`src/rtl/multicycle_ctrl_pkg.sv`:
```
// rtl/multicycle_ctrl_pkg.sv - shared encodings for the multi-cycle RISC-V control FSM
package multicycle_ctrl_pkg;

  // Immediate generator selects, unchanged from the existing datapath codes
  localparam logic [1:0] I_TYPE = 2'b00;
  localparam logic [1:0] S_TYPE = 2'b01;
  localparam logic [1:0] B_TYPE = 2'b10;
  localparam logic [1:0] J_TYPE = 2'b11;

  localparam logic [6:0] OPC_LUI    = 7'b0110111;
  localparam logic [6:0] OPC_AUIPC  = 7'b0010111;
  localparam logic [6:0] OPC_JAL    = 7'b1101111;
  localparam logic [6:0] OPC_JALR   = 7'b1100111;
  localparam logic [6:0] OPC_BRANCH = 7'b1100011;
  localparam logic [6:0] OPC_LOAD   = 7'b0000011;
  localparam logic [6:0] OPC_STORE  = 7'b0100011;
  localparam logic [6:0] OPC_OP_IMM = 7'b0010011;
  localparam logic [6:0] OPC_OP     = 7'b0110011;

  localparam logic [2:0] ST_FETCH   = 3'd0;
  localparam logic [2:0] ST_DECODE  = 3'd1;
  localparam logic [2:0] ST_EXECUTE = 3'd2;
  localparam logic [2:0] ST_MEM     = 3'd3;
  localparam logic [2:0] ST_WB      = 3'd4;
  localparam logic [2:0] ST_HALT    = 3'd5;

  localparam logic [1:0] ALU_ADD    = 2'b00;
  localparam logic [1:0] ALU_BRANCH = 2'b01;
  localparam logic [1:0] ALU_FUNCT  = 2'b10;

  localparam logic [1:0] WB_ALU = 2'b00;
  localparam logic [1:0] WB_MEM = 2'b01;
  localparam logic [1:0] WB_PC4 = 2'b10;
  localparam logic [1:0] WB_IMM = 2'b11;

  typedef enum logic [3:0] {
    CLS_OP,
    CLS_OP_IMM,
    CLS_LOAD,
    CLS_STORE,
    CLS_BRANCH,
    CLS_JAL,
    CLS_JALR,
    CLS_LUI,
    CLS_AUIPC
  } instr_class_t;

endpackage

```
`src/rtl/multicycle_ctrl_opcode_class.sv`:
```
// rtl/multicycle_ctrl_opcode_class.sv - combinational opcode to {imm_sel, class, legal} decode
module opcode_class
  import multicycle_ctrl_pkg::*;
(
  input  logic [6:0]   opcode,
  output logic [1:0]   imm_sel,
  output instr_class_t cls,
  output logic         legal
);

  always_comb begin
    imm_sel = I_TYPE;
    cls     = CLS_OP;
    legal   = 1'b1;
    case (opcode)
      OPC_OP:     cls = CLS_OP;
      OPC_OP_IMM: cls = CLS_OP_IMM;
      OPC_LOAD:   cls = CLS_LOAD;
      OPC_JALR:   cls = CLS_JALR;
      OPC_STORE: begin
        cls     = CLS_STORE;
        imm_sel = S_TYPE;
      end
      OPC_BRANCH: begin
        cls     = CLS_BRANCH;
        imm_sel = B_TYPE;
      end
      OPC_JAL: begin
        cls     = CLS_JAL;
        imm_sel = J_TYPE;
      end
      OPC_LUI: begin
        cls     = CLS_LUI;
        imm_sel = J_TYPE;
      end
      OPC_AUIPC: begin
        cls     = CLS_AUIPC;
        imm_sel = J_TYPE;
      end
      default: legal = 1'b0;
    endcase
  end

endmodule

```
`src/rtl/multicycle_ctrl.sv`:
```
// rtl/multicycle_ctrl.sv - fetch/decode/execute/mem/writeback sequencer for the multi-cycle datapath
module multicycle_ctrl
  import multicycle_ctrl_pkg::*;
#(
  parameter int MEM_TIMEOUT = 255,
  parameter int CNT_W       = 32
) (
  input  logic             Clk,
  input  logic             Reset,
  input  logic [31:0]      Instruction,
  input  logic             Branch_Cond,
  input  logic             Mem_Ready,
  output logic             Mem_Req,
  output logic             Mem_Write,
  output logic             Mem_Addr_Sel,
  output logic             IR_Write,
  output logic             PC_Write,
  output logic             PC_Sel,
  output logic [1:0]       Imm_Sel,
  output logic             ALU_Src_A,
  output logic             ALU_Src_B,
  output logic [1:0]       ALU_Op,
  output logic             Reg_Write,
  output logic [1:0]       WB_Sel,
  output logic             Illegal_Instr,
  output logic             Bus_Error,
  output logic [CNT_W-1:0] Retired_Count
);

  localparam int WAIT_W = $clog2(MEM_TIMEOUT + 1);

  logic [2:0]        state;
  logic [2:0]        state_nxt;
  instr_class_t      cls_q;
  logic [1:0]        dec_imm;
  instr_class_t      dec_cls;
  logic              dec_legal;
  logic [WAIT_W-1:0] wait_cnt;
  logic              timeout;
  logic              unused_instr_bits;

  assign unused_instr_bits = ^Instruction[31:7];

  opcode_class u_opcode_class (
    .opcode  (Instruction[6:0]),
    .imm_sel (dec_imm),
    .cls     (dec_cls),
    .legal   (dec_legal)
  );

  // Fires on the wait cycle that would take the counter to MEM_TIMEOUT; a ready in that cycle wins
  assign timeout = Mem_Req && !Mem_Ready && (wait_cnt == WAIT_W'(MEM_TIMEOUT - 1));

  always_comb begin
    state_nxt = state;
    case (state)
      ST_FETCH: begin
        if (Mem_Ready)    state_nxt = ST_DECODE;
        else if (timeout) state_nxt = ST_HALT;
      end
      ST_DECODE:  state_nxt = dec_legal ? ST_EXECUTE : ST_HALT;
      ST_EXECUTE: begin
        case (cls_q)
          CLS_BRANCH:          state_nxt = ST_FETCH;
          CLS_LOAD, CLS_STORE: state_nxt = ST_MEM;
          default:             state_nxt = ST_WB;
        endcase
      end
      ST_MEM: begin
        if (Mem_Ready)    state_nxt = (cls_q == CLS_STORE) ? ST_FETCH : ST_WB;
        else if (timeout) state_nxt = ST_HALT;
      end
      ST_WB:   state_nxt = ST_FETCH;
      ST_HALT: state_nxt = ST_HALT;
      default: state_nxt = ST_FETCH;
    endcase
  end

  // Outputs are forced low while Reset is high so an in-flight request drops immediately
  always_comb begin
    Mem_Req      = 1'b0;
    Mem_Write    = 1'b0;
    Mem_Addr_Sel = 1'b0;
    IR_Write     = 1'b0;
    PC_Write     = 1'b0;
    PC_Sel       = 1'b0;
    ALU_Src_A    = 1'b0;
    ALU_Src_B    = 1'b0;
    ALU_Op       = ALU_ADD;
    Reg_Write    = 1'b0;
    WB_Sel       = WB_ALU;
    if (!Reset) begin
      case (state)
        ST_FETCH: begin
          Mem_Req  = 1'b1;
          IR_Write = Mem_Ready;
        end
        ST_EXECUTE: begin
          case (cls_q)
            CLS_OP: ALU_Op = ALU_FUNCT;
            CLS_OP_IMM: begin
              ALU_Op    = ALU_FUNCT;
              ALU_Src_B = 1'b1;
            end
            CLS_LOAD, CLS_STORE, CLS_JALR: ALU_Src_B = 1'b1;
            CLS_BRANCH: begin
              ALU_Op    = ALU_BRANCH;
              ALU_Src_A = 1'b1;
              ALU_Src_B = 1'b1;
              PC_Write  = 1'b1;
              PC_Sel    = Branch_Cond;
            end
            CLS_JAL, CLS_AUIPC: begin
              ALU_Src_A = 1'b1;
              ALU_Src_B = 1'b1;
            end
            default: ;
          endcase
        end
        ST_MEM: begin
          Mem_Req      = 1'b1;
          Mem_Addr_Sel = 1'b1;
          Mem_Write    = (cls_q == CLS_STORE);
          PC_Write     = (cls_q == CLS_STORE) && Mem_Ready;
        end
        ST_WB: begin
          Reg_Write = 1'b1;
          PC_Write  = 1'b1;
          case (cls_q)
            CLS_LOAD: WB_Sel = WB_MEM;
            CLS_JAL, CLS_JALR: begin
              WB_Sel = WB_PC4;
              PC_Sel = 1'b1;
            end
            CLS_LUI: WB_Sel = WB_IMM;
            default: WB_Sel = WB_ALU;
          endcase
        end
        default: ;
      endcase
    end
  end

  always_ff @(posedge Clk or posedge Reset) begin
    if (Reset) begin
      state         <= ST_FETCH;
      cls_q         <= CLS_OP;
      Imm_Sel       <= I_TYPE;
      Illegal_Instr <= 1'b0;
      Bus_Error     <= 1'b0;
      Retired_Count <= '0;
      wait_cnt      <= '0;
    end else begin
      state <= state_nxt;
      if (state == ST_DECODE) begin
        cls_q   <= dec_cls;
        Imm_Sel <= dec_imm;
        if (!dec_legal) Illegal_Instr <= 1'b1;
      end
      if (timeout) Bus_Error <= 1'b1;
      if (PC_Write) Retired_Count <= Retired_Count + CNT_W'(1);
      if (Mem_Req && !Mem_Ready && !timeout) wait_cnt <= wait_cnt + WAIT_W'(1);
      else wait_cnt <= '0;
    end
  end

endmodule

```
`config.mk`:
```
export PLATFORM = ihp-sg13g2
export DESIGN_NAME = multicycle_ctrl
export DESIGN_NICKNAME = d
export VERILOG_FILES = /design/src/rtl/multicycle_ctrl_pkg.sv /design/src/rtl/multicycle_ctrl_opcode_class.sv /design/src/rtl/multicycle_ctrl.sv
export SDC_FILE = /design/constraint.sdc
export NUM_CORES = 1
export LEC_CHECK = 0
export BUFFER_PORTS_ARGS = -buffer_cell sg13g2_buf_4
export CAP_MARGIN = 20
export CORE_UTILIZATION = 50
export DETAILED_ROUTE_END_ITERATION = 7
export GPL_ROUTABILITY_DRIVEN = 0
export HOLD_SLACK_MARGIN = 0.12
export PLACE_DENSITY = 0.78
export SLEW_MARGIN = 30
export SYNTH_ARGS = -nofsm -noshare
export SYNTH_HDL_FRONTEND = slang
export SYNTH_SLANG_ARGS = --single-unit
```
`constraint.sdc`:
```
create_clock -name Clk -period 1.8 [get_ports Clk]
set_clock_uncertainty 0.05 [all_clocks]
set_input_delay 0.36 -clock Clk [delete_from_list [all_inputs] [get_ports Clk]]
set_output_delay 0.36 -clock Clk [all_outputs]
set_load 0.01 [all_outputs]
```
# Yosys cells after proc, flatten, opt, wreduce, memory -nomap -nowiden
# Index checks and enable logic that the tools add are counted.
dict set report totals {
  mem_bits_ro 0
  input_bits 36
  latchBits 0
  register_bits 51
  memories 0
  ramBits 0
  wordCells 90
}
dict set report op_classes {
  bitwise_logic 1
  eq_ne 23
  mux 40
  n_lt_le_gt_ge 0
  div 0
  n_mul 0
  n_reduce_logical 17
  shift 0
  addsub 2
}
# op count
set ops {}
lappend ops {{32-bit by 1-bit adder with 32-bit output, second input constant} 1}
lappend ops {{4-bit one-hot mux with 8 select lines} 1}
lappend ops {{1-bit two-way mux} 22}
lappend ops {{7-bit by 6-bit equality test with 1-bit output, second input constant} 3}
lappend ops {{7-bit equality test, second input constant} 3}
lappend ops {{4-bit by 3-bit equality test with 1-bit output, second input constant} 4}
lappend ops {{3-bit two-way mux} 5}
lappend ops {{3-bit one-hot mux with 5 select lines} 1}
lappend ops {{7-bit by 5-bit equality test with 1-bit output, second input constant} 2}
lappend ops {{2-bit one-hot mux with 3 select lines} 2}
lappend ops {{9-bit OR reduction} 1}
lappend ops {{8-bit by 1-bit adder with 8-bit output, second input constant} 1}
lappend ops {{4-bit by 2-bit equality test with 1-bit output, second input constant} 2}
lappend ops {{8-bit equality test, second input constant} 1}
lappend ops {{2-bit two-way mux} 4}
lappend ops {{8-bit two-way mux} 1}
lappend ops {{2-bit OR reduction} 4}
lappend ops {{7-bit by 2-bit equality test with 1-bit output, second input constant} 1}
lappend ops {{7-bit OR reduction} 1}
lappend ops {{3-bit by 2-bit equality test with 1-bit output, second input constant} 2}
lappend ops {{3-bit equality test, second input constant} 2}
lappend ops {{3-bit one-hot mux with 2 select lines} 1}
lappend ops {{3-bit OR reduction} 2}
lappend ops {{4-bit by 1-bit equality test with 1-bit output, second input constant} 1}
lappend ops {{other kinds (11)} 15}

# Depth between registers and ports, before layout
# Gate-level depths: netlist of the first run.
dict set report depth {
  depth_word 9
  depth_mapped 9
  depth_no_buf 6
}

# Hierarchy
# A second synthesis of the first run with hierarchy kept.
dict set report unflattened {
  cells_unflattened 282
  area_unflattened_um2 4965.8
}
# mod seq_area_each_um2 n_inst area_per_inst_um2 cells_each
set by_module_without_submodules {}
lappend by_module_without_submodules {multicycle_ctrl 2498.4 1 4561.3 245}
lappend by_module_without_submodules {opcode_class 0.0 1 404.5 37}

# Least setup slack after synthesis of the first run
# No wires, ideal clock.
dict set report synth_timing {
  path_type {in2reg}
  start {in Reset}
  end {reg Retired_Count[7]}
  t_arrival_ns 1.356
  slack_ns 0.270
  cell_stages 8
  t_required_ns 1.627
  path_cell_list {or2_1 -> nor4_1 -> a221oi_1 -> buf_4 -> nor4_2 -> buf_8 -> nand4_1 -> xnor2_1}
}
dict set report synth_between {
  elab_chain_cells 1
}
# element line_no
set synth_rtl {}
lappend synth_rtl {{start: declaration} multicycle_ctrl.sv:9} ;# input logic Reset,
lappend synth_rtl {{1-bit two-way mux} multicycle_ctrl.sv:92} ;# if (!Reset) begin
lappend synth_rtl {{end signal: assignment} multicycle_ctrl.sv:161} ;# if (PC_Write) Retired_Count <= Retired_Count + CNT_W'(1);
lappend synth_rtl {{end: declaration} multicycle_ctrl.sv:27} ;# output logic [CNT_W-1:0] Retired_Count
# No other way between the ends.
# A chain may end at the register's enable or synchronous reset.

# Final worst setup path of the first run
dict set report layout_timing {
  start {reg Retired_Count[4]}
  end {reg Retired_Count[28]}
}
dict set report layout_between {
  elab_chain_cells 1
}
# element line_no
set layout_rtl {}
lappend layout_rtl {{32-bit by 1-bit adder with 32-bit output} multicycle_ctrl.sv:161}
# No other way between the ends.

==> results.md, run 1 <==
* Status: complete, no violations
* Largest family of logic cells by synthesized area: simple AND/OR/NAND/NOR gates
* DRC violations left at 0
* Pwr dens at 442 nW/um^2
* Post-synthesis compound-gate area fraction at 6.30%
* Setup TNS at 0 ns
* Worst Setup End Kind: flip-flop
* Worst VDD drop at 10200 uV
* Slew @ Worst Pin at 0.248 ns
* Simple-gate share of the synthesized area at 25.6%
* Metal3 WL at 3310 um
* Max-slew headroom at 90.1%
* Cell taking the most area after synthesis: dfrbpq_1
* Share of the synthesized area in the top cell type at 51.6%
* Min Tclk post-route at 1.64 ns
* Wl on Metal2 at a little under 5000 um
* Critical Path Stages at 7
* Critical-path top delay cell: dfrbpq_1
* Multiplexer share of the synthesized area at 0%
* Vias in the first global route at 2146
* Area grow syn2layout at 22.2%
* Hold-fix buffers, CTS at 0
* XOR/XNOR Fraction of Synth Area at 12.0%
* Max-Cap Viols at 0
* GR Layer Usage Metal3 at 9.42%
* Power consumption at ~2.6 mW
* Synth unique cells at 29
* Count leader, synth: dfrbpq_1
* Largest delay share family, worst path: simple AND/OR/NAND/NOR gates
* Boundary Pins at 85
* Total number of vias at about 2100
* DRT Wirelength at ~8300 um
* Fin crit share at 91.2%
* Syn avg cell area at around 18 sq um
* Hold Vio Cnt, Final at 0
* Tap Count at 0
* GRT Overall Usage at 6.67%
* Max Clock Freq at 609 MHz
* Total congestion overflow at 0
* Data required, critical path at 1.87 ns
* First-pass GRT wire length at 13600 um
* Initial Util at 52.3%
* Setup repair after global routing missed its margin: false
* Seq/Total Area, Yosys at 51.6%
* CP startpoint kind: flip-flop
* Fin nets at 394
* Post-DRT Antenna Nets at 0
* Slew Limit Fails at 0
* Critical path class: reg -> reg
* Worst-skew pair later-pin latency at 0.23 ns
* DRT Pass-1 Iters at 4
* CTS tree: done
* Post-CTS Resized at 0
* Hold Path Depth at 1
* Clk sinks at 51
* Worst Hold Class: reg -> reg
* Crit path max fanout at 7
* FF-to-FF path depth at 7
* Die Span Y at 133 um
* Core box area at 9250 sq um
* Initial DRC count at between 100 and 150
* Diodes inserted at 0
* Die Wd at 133 um
* Metal2 usage at 18.4%
* Layout cell share with drive strength beyond 1 at 22.2%
* CTS clk-pin slew, worst paths at 0.05 ns
* Ranking of synthesized cells by area: dfrbpq_1 (52%), xnor2_1 (9.6%), nand2_1 (4.2%)
* Top FF cell, synth: dfrbpq_1
* Postcts setup bufs at 0
* Synth Net Count at 310
* Grt peak-use layer: Metal2
* CTS Buf Count at 9
* LEAKAGE at approximately 240 nW
* Root Buffer: buf_4
* Final setup vio count at 0
* Metal4 Usage GRT at 0%
* Mapped Area at 4840 sq um
* Core Rows at 25
* Routed WL per cell at 23.1 um
* Initial antenna violation count at 0
* Commonest cells post-synth: dfrbpq_1 (51), xnor2_1 (32), nand2_1 (28)
* Flops & latches, synth at 51
* Synth Warn # at 1
* Crit path DAT at 1.71 ns
* Metal4 routed WL at 130 um
* Port Buf Inserts at 59
* CTS max path bufs at 2
* Worst-path cell chain: and4_2 -> and4_2 -> nand4_1 -> nor3_2 -> buf_2 -> nand4_1 -> xnor2_1
* H-tree levels at 3
* Buf/Inv on CP at 1
* Via density at 5.90
* DP HPWL at roughly 6600 um
* Max-fanout violation count at 0
* CP peak stage delay at 0.24 ns
* Die area at about 18000 sq um
* Maximum number of pins on one net before global-route repair at 9
* Synthesized netlist cell count at around 270
==> metrics by stage <==
stage          setup slack, ns  cells  hold slack (ns)  area (sq um)  utilization, %
2_1_floorplan            0.270    274            0.217          4840               -
3_3_place_gp            0.0497    347            0.225          5750            62.2
3_5_place_dp            0.0310    347            0.227          5750            62.2
4_1_cts                  0.168    361            0.241          5910            63.9
5_1_grt                 0.0698    361            0.239          5910            63.9
6_report                 0.159    361            0.237          5910            63.9
==> report_power, final <==
group / switching (mW) / internal (mW)
sequential: 0.0865 / 1.67
clock: 0.237 / 0.193
combinational: 0.218 / 0.212
total: 0.541 / 2.07
==> final timing paths <==
kind | from | end | slack (ns)
min reg2reg | Retired_Count[31] | Retired_Count[31] | 0.24
max | Retired_Count[4] | Retired_Count[28] | 0.16
max in group asynchronous | Reset | Retired_Count[7] | 0.91
max reg2reg | Retired_Count[4] | Retired_Count[28] | 0.16
min in group asynchronous | Reset | wait_cnt[6] | 0.46
min | Retired_Count[31] | Retired_Count[31] | 0.24
==> cells by family after synthesis <==
kind of cell / after synthesis
buffers and inverters: 23
flip-flops: 51
AND/OR/NAND/NOR: 131
AO/OA/AOI/OAI: 29
XOR/XNOR: 40
==> per-layer routing <==
layer   up-vias  part of all wire (%)
Metal1     1149                     -
Metal2      942                    59
Metal4        0                   1.6
Metal3       40                    40
Metal5        -                     0
==> placed cells by master (no fill, tap or decap) <==
cell | Yosys | routed
buf_4 | 1 | 69
dfrbpq_1 | 51 | 51
xnor2_1 | 32 | 32
nand2_1 | 28 | 28
nor2_1 | 22 | 22
inv_1 | 14 | 19
buf_1 | 4 | 18
o21ai_1 | 13 | 13
nand3_1 | 12 | 12
nand4_1 | 11 | 11
nand2b_1 | 8 | 8
and2_1 | 8 | 8
nor3_1 | 8 | 8
xor2_1 | 8 | 8
or2_1 | 6 | 6
nor4_1 | 6 | 6
nor2b_1 | 5 | 5
a21o_1 | 5 | 5
and4_1 | 5 | 5
a21oi_1 | 4 | 4
a22oi_1 | 4 | 4
a221oi_1 | 3 | 3
nor4_2 | 3 | 3
and4_2 | 3 | 3
buf_2 | 0 | 3
nand3b_1 | 2 | 2
and3_1 | 2 | 2
nor3_2 | 1 | 1
or3_1 | 1 | 1
buf_8 | 4 | 1
==> cell type report <==
cell class              instances  area (sq um)
clock buffers                   9           131
inverters                      14          76.2
clock inverters                 5          27.2
repair buffers                 82          1050
fillers                       486          3340
multi-input cells             200          2130
flip-flops and latches         51          2500
==> sequential cells by signal, indices dropped and copies added (netlist names) <==
| signal | count |
|---|---|
| Bus_Error | 1 |
| Illegal_Instr | 1 |
| Imm_Sel | 2 |
| Retired_Count | 32 |
| cls_q | 4 |
| state | 3 |
| wait_cnt | 8 |
No activity file was read; power rests on OpenSTA's default activity.
==> run 2: changes to the inputs <==
==> constraint.sdc (replaced) <==
create_clock -name Clk -period 1.8 [get_ports Clk]
set_clock_uncertainty 0.05 [all_clocks]
set_input_delay 0.36 -clock Clk [delete_from_list [all_inputs] [get_ports Clk]]
set_output_delay 0.36 -clock Clk [all_outputs]
set_load 0.05 [all_outputs]
==> run 2 against run 1 <==
  * Flip-flop and latch count unchanged
  * Setup slack got worse by 0.016 ns
  * Utilization decreased by 0.43 points
  * First-iteration DRC count decreased by 5.6%
  * Count of clock-buffer cells in the layout unchanged
  * Power increased by 4.7%
  * Final area decreased by 0.68%
  * Combinational power increased by 29%
  * Critical path type is now reg -> out
  * Critical endpoint is now PC_Sel
==> results.md, run 2 (synthesis results as in run 1) <==
* Status: complete, no violations
* Hold Path Depth at 1 (unchanged)
* Most frequent cells in the layout: buf_4 (69), dfrbpq_1 (51), xnor2_1 (32)
* CTS clk-pin slew, worst paths at 0.05 ns (about the same)
* Sequential Area at 2500 sq um (unchanged)
* Worst-skew pair later-pin latency at 0.23 ns (about the same)
* CP peak stage delay at 0.20 ns (-0.04 ns)
* Post-DRT Antenna Nets at 0 (unchanged)
* Metal4 routed WL at 106 um (-18%)
* Worst setup margin at 0.144 ns (-0.0155 ns)
* Clk sinks at 51 (unchanged)
* Initial DRC count at 135 (-5.6%)
* Worst Hold Class: reg -> reg
* Metal3 WL at 3260 um (-1.6%)
* Worst VDD drop at 5830 uV (-43%)
* DRT Wirelength at 8160 um (-2.3%)
* Routed WL per cell at 22.8 um (-1.4%)
* CTS Buf Count at 9 (unchanged)
* Sequential share of power at 64.1% (-3.0 points)
* Total number of vias at 2098 (-1.5%)
* Data required, critical path at 1.39 ns (-0.48 ns)
* Port Buf Inserts at 59 (unchanged)
* Critical-path top delay cell: dfrbpq_1
* DRT Pass-1 Iters at 4 (unchanged)
* Die Wd at 133 um (unchanged)
* DP Worst Slack at 0.0547 ns (+0.0236 ns)
* Wl on Metal2 at 4790 um (-2.3%)
* Cell with the most instances on the worst path: buf_1
* Post-CTS Resized at 0 (unchanged)
* Buf/Inv on CP at 4 (+3)
* CP startpoint kind: flip-flop
* DP HPWL at 6660 um (+0.26%)
* Switching power at 0.664 mW (+23%)
* CTS max path bufs at 2 (unchanged)
* H-tree levels at 3 (unchanged)
* GRT Overall Usage at 6.54% (-0.13 points)
* Tap Count at 0 (unchanged)
* LEAKAGE at 242 nW (-0.38%)
* Core Rows at 25 (unchanged)
* Critical Path Stages at 7 (unchanged)
* Largest delay share family, worst path: buffers and inverters
* Die area at 17800 sq um (unchanged)
* First-pass GRT wire length at 13500 um (-0.75%)
* Postcts setup bufs at 0 (unchanged)
* Footprint of the multi-input gates at 2130 sq um (unchanged)
* Post-DP Area at 5710 sq um (-0.69%)
* Slew @ Worst Pin at 0.251 ns (+0.00336 ns)
* Crit path max fanout at 6 (-1)
* Fillers at 495 (+1.9%)
* Maximum number of pins on one net before global-route repair at 9 (unchanged)
* Critical path class: reg -> out
* Die Span Y at 133 um (unchanged)
* Area grow syn2layout at 21.3%
* Commonest non-fill, non-tap cell in the layout: buf_4
* Initial antenna violation count at 0 (unchanged)
* Total congestion overflow at 0 (unchanged)
* Max-fanout violation count at 0 (unchanged)
* Clock power frac at 15.6% (-0.8 points)
* Initial Util at 52.3% (unchanged)
* Slew Limit Fails at 0 (unchanged)
* Switching Fraction at 24.3% (+3.6 points)
* Final Cell Area at 5870 sq um (-0.68%)
* Setup repair after global routing missed its margin: false
* Vias in the first global route at 2190 (+2.1%)
* Layout cell share with drive strength beyond 1 at 22.1% (-0.094 points)
* Via density at 5.86 (-0.72%)
* Core box area at 9250 sq um (unchanged)
* FF-to-FF path depth at 7 (unchanged)
* Setup TNS at 0 ns (unchanged)
* Max FFs per register at 32 (unchanged)
* Combinational share of power at 20.3% (+3.9 points)
* Diodes inserted at 0 (unchanged)
* P_int at 2.07 mW (about the same)
* DRC violations left at 0 (unchanged)
* Worst Setup End Kind: output pin
* Pwr dens at 466 nW/um^2 (+5.4%)
* Root Buffer: buf_4
* CTS tree: done
* Most flops, register: Retired_Count
* Regs by FF count: Retired_Count (32), wait_cnt (8), cls_q (4)
* Hold Vio Cnt, Final at 0 (unchanged)
* Min Tclk post-route at 1.66 ns (+0.0155 ns)
* Worst-path cell chain: buf_1 -> nor4_2 -> buf_1 -> and3_2 -> a22oi_1 -> inv_2 -> buf_4
* Final setup vio count at 0 (unchanged)
* Max Clock Freq at 604 MHz (-0.94%)
* Max-slew headroom at 90.0% (-0.13 points)
* Fin nets at 391 (-0.76%)
* Max-Cap Viols at 0 (unchanged)
* Hold-fix buffers, CTS at 0 (unchanged)
* Crit path DAT at 1.25 ns (-0.46 ns)
* Boundary Pins at 85 (unchanged)
* Fin crit share at 92.0% (+0.86 points)
-- run 2: worst paths after layout --
path | startpoint | endpoint | slack, ns
max | state[0] | PC_Sel | 0.14
min | Retired_Count[31] | Retired_Count[31] | 0.24
min reg2reg | Retired_Count[31] | Retired_Count[31] | 0.24
min in group asynchronous | Reset | state[2] | 0.36
max reg2reg | Retired_Count[4] | Retired_Count[28] | 0.20
max in group asynchronous | Reset | Retired_Count[12] | 0.86
-- run 2: worst register-to-register path: stages, from the launching register on --
cell and delay, ns:
dfrbpq_1 0.25, and4_2 0.22, and4_2 0.23, nand4_1 0.15
nor3_2 0.11, buf_1 0.18, nand4_1 0.18, xnor2_1 0.12
-- run 2: routing by layer --
layer / track usage (%) / vias up / part of all wire (%)
Metal5: 0 / - / 0
Metal3: 9.40 / 24 / 40
Metal1: - / 1143 / -
Metal4: 0 / 0 / 1.3
Metal2: 17.8 / 931 / 59
-- run 2: per-stage QoR --
step	instances	total power [mW]	util (%)	hold WS [ns]
6_report	358	2.74	63.5	0.239
5_1_grt	358	2.85	63.5	0.254
4_1_cts	358	2.76	63.5	0.241
3_5_place_dp	344	2.34	61.7	0.230
3_3_place_gp	344	2.32	61.7	0.224
2_1_floorplan	274	2.14	-	0.217
-- run 2: layout make-up --
cell class / instances / area share [%]
flip-flops and latches: 51 / 42.6
repair buffers: 79 / 17.2
clock buffers: 9 / 2.22
inverters: 14 / 1.33
multi-input cells: 200 / 36.2
clock inverters: 5 / 0.464
-- run 2: power groups by stage --
| stage | clock [mW] | sequential, mW | combinational, mW |
|---|---|---|---|
| after floorplan | 0 | 1.87 | 0.261 |
| after global placement | 0 | 1.77 | 0.551 |
| after detailed placement | 0 | 1.78 | 0.560 |
| after CTS | 0.443 | 1.75 | 0.561 |
| after global routing | 0.477 | 1.77 | 0.601 |
| final | 0.427 | 1.75 | 0.555 |
==> run 3: changes to the inputs <==
--- a/config.mk
+++ b/config.mk
@@ -11,7 +11,7 @@
 export DETAILED_ROUTE_END_ITERATION = 7
 export GPL_ROUTABILITY_DRIVEN = 0
 export HOLD_SLACK_MARGIN = 0.12
-export PLACE_DENSITY = 0.78
+export PLACE_DENSITY_LB_ADDON = 0.05
 export SLEW_MARGIN = 30
 export SYNTH_ARGS = -nofsm -noshare
 export SYNTH_HDL_FRONTEND = slang
==> constraint.sdc (replaced) <==
create_clock -name Clk -period 1.6 [get_ports Clk]
set_clock_uncertainty 0.05 [all_clocks]
set_input_delay 0.32 -clock Clk [delete_from_list [all_inputs] [get_ports Clk]]
set_output_delay 0.32 -clock Clk [all_outputs]
set_load 0.05 [all_outputs]
==> run 3 against run 2 <==
  * Sequential power up 13%
  * Setup slack worse by 0.084 ns
  * Hold slack worse by 0.026 ns
  * Clock power up 15%
  * Critical endpoint is now ALU_Src_A
  * Largest power group unchanged
  * Highest routed layer unchanged
==> results.md, run 3 (synthesis results as in run 1) <==
* Status: complete, no violations
* Worst Setup End Kind: output pin
* Worst setup margin at 0.0596 ns (-0.0841 ns)
* Total congestion overflow at 0 (unchanged)
* Combinational share of power at 22.5% (+2.2 points)
* Critical path class: reg -> out
* Post-DRT Antenna Nets at 0 (unchanged)
* Hold Vio Cnt, Final at 0 (unchanged)
* Max Clock Freq at about 650 MHz
* Area grow syn2layout at 26.9%
* Port Buf Inserts at 59 (unchanged)
* Clk sinks at 51 (unchanged)
* Via density at 5.78 (-1.4%)
* Crit path max fanout at 6 (unchanged)
* Setup repair after global routing missed its margin: true
* Grt peak-use layer: Metal2
* Worst Hold Class: in -> reg
* Max-slew headroom at 90.1% (+0.11 points)
* DRT Pass-1 Iters at 4 (unchanged)
* Switching power at 0.786 mW (+18%)
* Footprint of the multi-input gates at 2170 sq um (+2.2%)
* GR Layer Usage Metal3 at 9.82% (+0.42 points)
* CTS tree: done
* Boundary Pins at 85 (unchanged)
* Die Wd at 133 um (unchanged)
* Critical-path top delay cell: dfrbpq_2
* HP Start: Instruction[0]
* Most frequent cells in the layout: buf_4 (68), dfrbpq_1 (44), xnor2_1 (32)
* Metal4 Usage GRT at 0.185% (+0.19 points)
* Data required, critical path at 1.23 ns (-0.16 ns)
* Final Cell Area at 6140 sq um (+4.6%)
* CP Launch Point: state[2]
* Slew Limit Fails at 0 (unchanged)
* Worst-path cell chain: or2_1 -> buf_2 -> buf_1 -> or2_1 -> nor3_2 -> buf_4
* Clock power frac at 15.5% (about the same)
* Largest delay share family, worst path: simple AND/OR/NAND/NOR gates
* CTS Buf Count at 9 (unchanged)
* Core Rows at 25 (unchanged)
* CTS max path bufs at 2 (unchanged)
* Routed WL per cell at 22.5 um (-1.3%)
* Maximum number of pins on one net before global-route repair at 9 (unchanged)
* DP Worst Slack at -0.0381 ns (-0.0928 ns)
* Tap Count at 0 (unchanged)
* CP peak stage delay at 0.21 ns (about the same)
* Switching Fraction at 24.8% (+0.56 points)
* R2R Path Start: state[2]
* First-pass GRT wire length at 13500 um (unchanged)
* Metal2 usage at 17.6% (-0.16 points)
* Layout cell share with drive strength beyond 1 at 27.7% (+5.6 points)
* Final setup vio count at 0 (unchanged)
* Worst-skew pair later-pin latency at 0.24 ns (about the same)
* Min Tclk post-route at 1.54 ns
* Fin crit share at 96.3%
* Max FFs per register at 32 (unchanged)
* CP startpoint kind: flip-flop
* DP HPWL at 6570 um (-1.3%)
* DRC violations left at 0 (unchanged)
* Max-Cap Viols at 0 (unchanged)
* Max-fanout violation count at 0 (unchanged)
* Initial DRC count at 132 (-2.2%)
* DRT Wirelength at 8530 um (+4.5%)
* P_int at 2.38 mW (+15%)
* Post-DP Area at 5800 sq um (+1.5%)
* Die Span Y at 133 um (unchanged)
* Cell with the most instances on the worst path: or2_1
* Root Buffer: buf_4
* Initial antenna violation count at 0 (unchanged)
* Initial Util at 52.3% (unchanged)
* H-tree levels at 3 (unchanged)
* Diodes inserted at 0 (unchanged)
* LEAKAGE at 234 nW (-3.4%)
* Buf/Inv on CP at 3 (-1)
* Core box area at 9250 sq um (unchanged)
* Total number of vias at 2190 (+4.4%)
* Fillers at 457 (-7.7%)
* Pwr dens at 516 nW/um^2 (+11%)
* Die area at 17800 sq um (unchanged)
* Fin nets at 412 (+5.4%)
* CTS clk-pin slew, worst paths at 0.05 ns (about the same)
* Slew @ Worst Pin at 0.249 ns (-0.00265 ns)
* Vias in the first global route at 2211 (+0.96%)
* GRT Overall Usage at 6.67% (+0.13 points)
* Most flops, register: Retired_Count
* Sequential Area at 2510 sq um (+0.51%)
* Commonest non-fill, non-tap cell in the layout: buf_4
* Worst VDD drop at 5290 uV (-9.2%)
* Sequential share of power at 62.1% (-2.0 points)
* Crit path DAT at 1.17 ns (-0.08 ns)
* Regs by FF count: Retired_Count (32), wait_cnt (8), cls_q (4)
## run 3: cell types whose count changed in the layout (fill, tap and decap cells not counted), moves of 3 or more
cell      before  now
buf_1         18   29
buf_2          1    9
dfrbpq_1      51   44
dfrbpq_2       0    7
buf_8          0    3
nor2_1        22   19
nor2_2         0    3
nor3_1         8    5
nor3_2         1    4
## run 3: worst min-delay path: cells and delay by family
| family | cells | cell delay [ns] |
|---|---|---|
| simple gates | 1 | 0.04 |
| buf+inv | 1 | 0.06 |
| compound gates | 1 | 0.05 |
## run 3: power groups by stage
stage | sequential [mW] | combinational [mW] | clock, mW
floorplan | 2.11 | 0.294 | 0
detailed placement | 1.98 | 0.667 | 0
CTS | 1.96 | 0.677 | 0.509
global route | 1.98 | 0.764 | 0.559
finish | 1.97 | 0.711 | 0.490
global placement | 1.98 | 0.659 | 0
## run 3: worst paths after layout
path,endpoint,slack [ns],cells past startpoint
hold reg to reg,Retired_Count[31],0.24,1
max in group asynchronous,wait_cnt[3],0.66,5
hold / removal,cls_q[2],0.21,3
min in group asynchronous,state[1],0.48,3
setup / recovery,ALU_Src_A,0.06,6
setup reg to reg,Retired_Count[12],0.09,10
## run 3: timing repair
item                       4_1_cts  5_1_grt
setup buffers                    1       11
resized for setup                5       24
hold buffers                     0        0
setup endpoints to repair        2       27
pin swaps                        2        6
## run 3: area by class of cell
cell class                      count  share of cell area, %
Inverter                           14                   1.30
Clock buffer                        9                   2.13
Timing Repair Buffer              100                   19.9
Multi-Input combinational cell    200                   35.4
Sequential cell                    51                   40.9
Clock inverter                      5                  0.443
## run 3: through the flow
stage	std cells	utilization, %	hold slack (ns)	setup TNS (ns)	total power, mW
detailed placement	354	62.7	0.227	-0.113	2.65
global route	379	66.4	0.193	-0.157	3.30
global placement	354	62.7	0.222	-0.0317	2.64
CTS	369	64.6	0.205	0	3.15
finish	379	66.4	0.213	0	3.17
floorplan	274	-	0.217	-0.486	2.40
## run 3: routing by layer
metal	vias up	wire length [um]	share of wire [%]
Metal1	1185	-	-
Metal2	963	4950	58
Metal3	42	3380	40
Metal4	0	198	2.3
Metal5	-	0	0
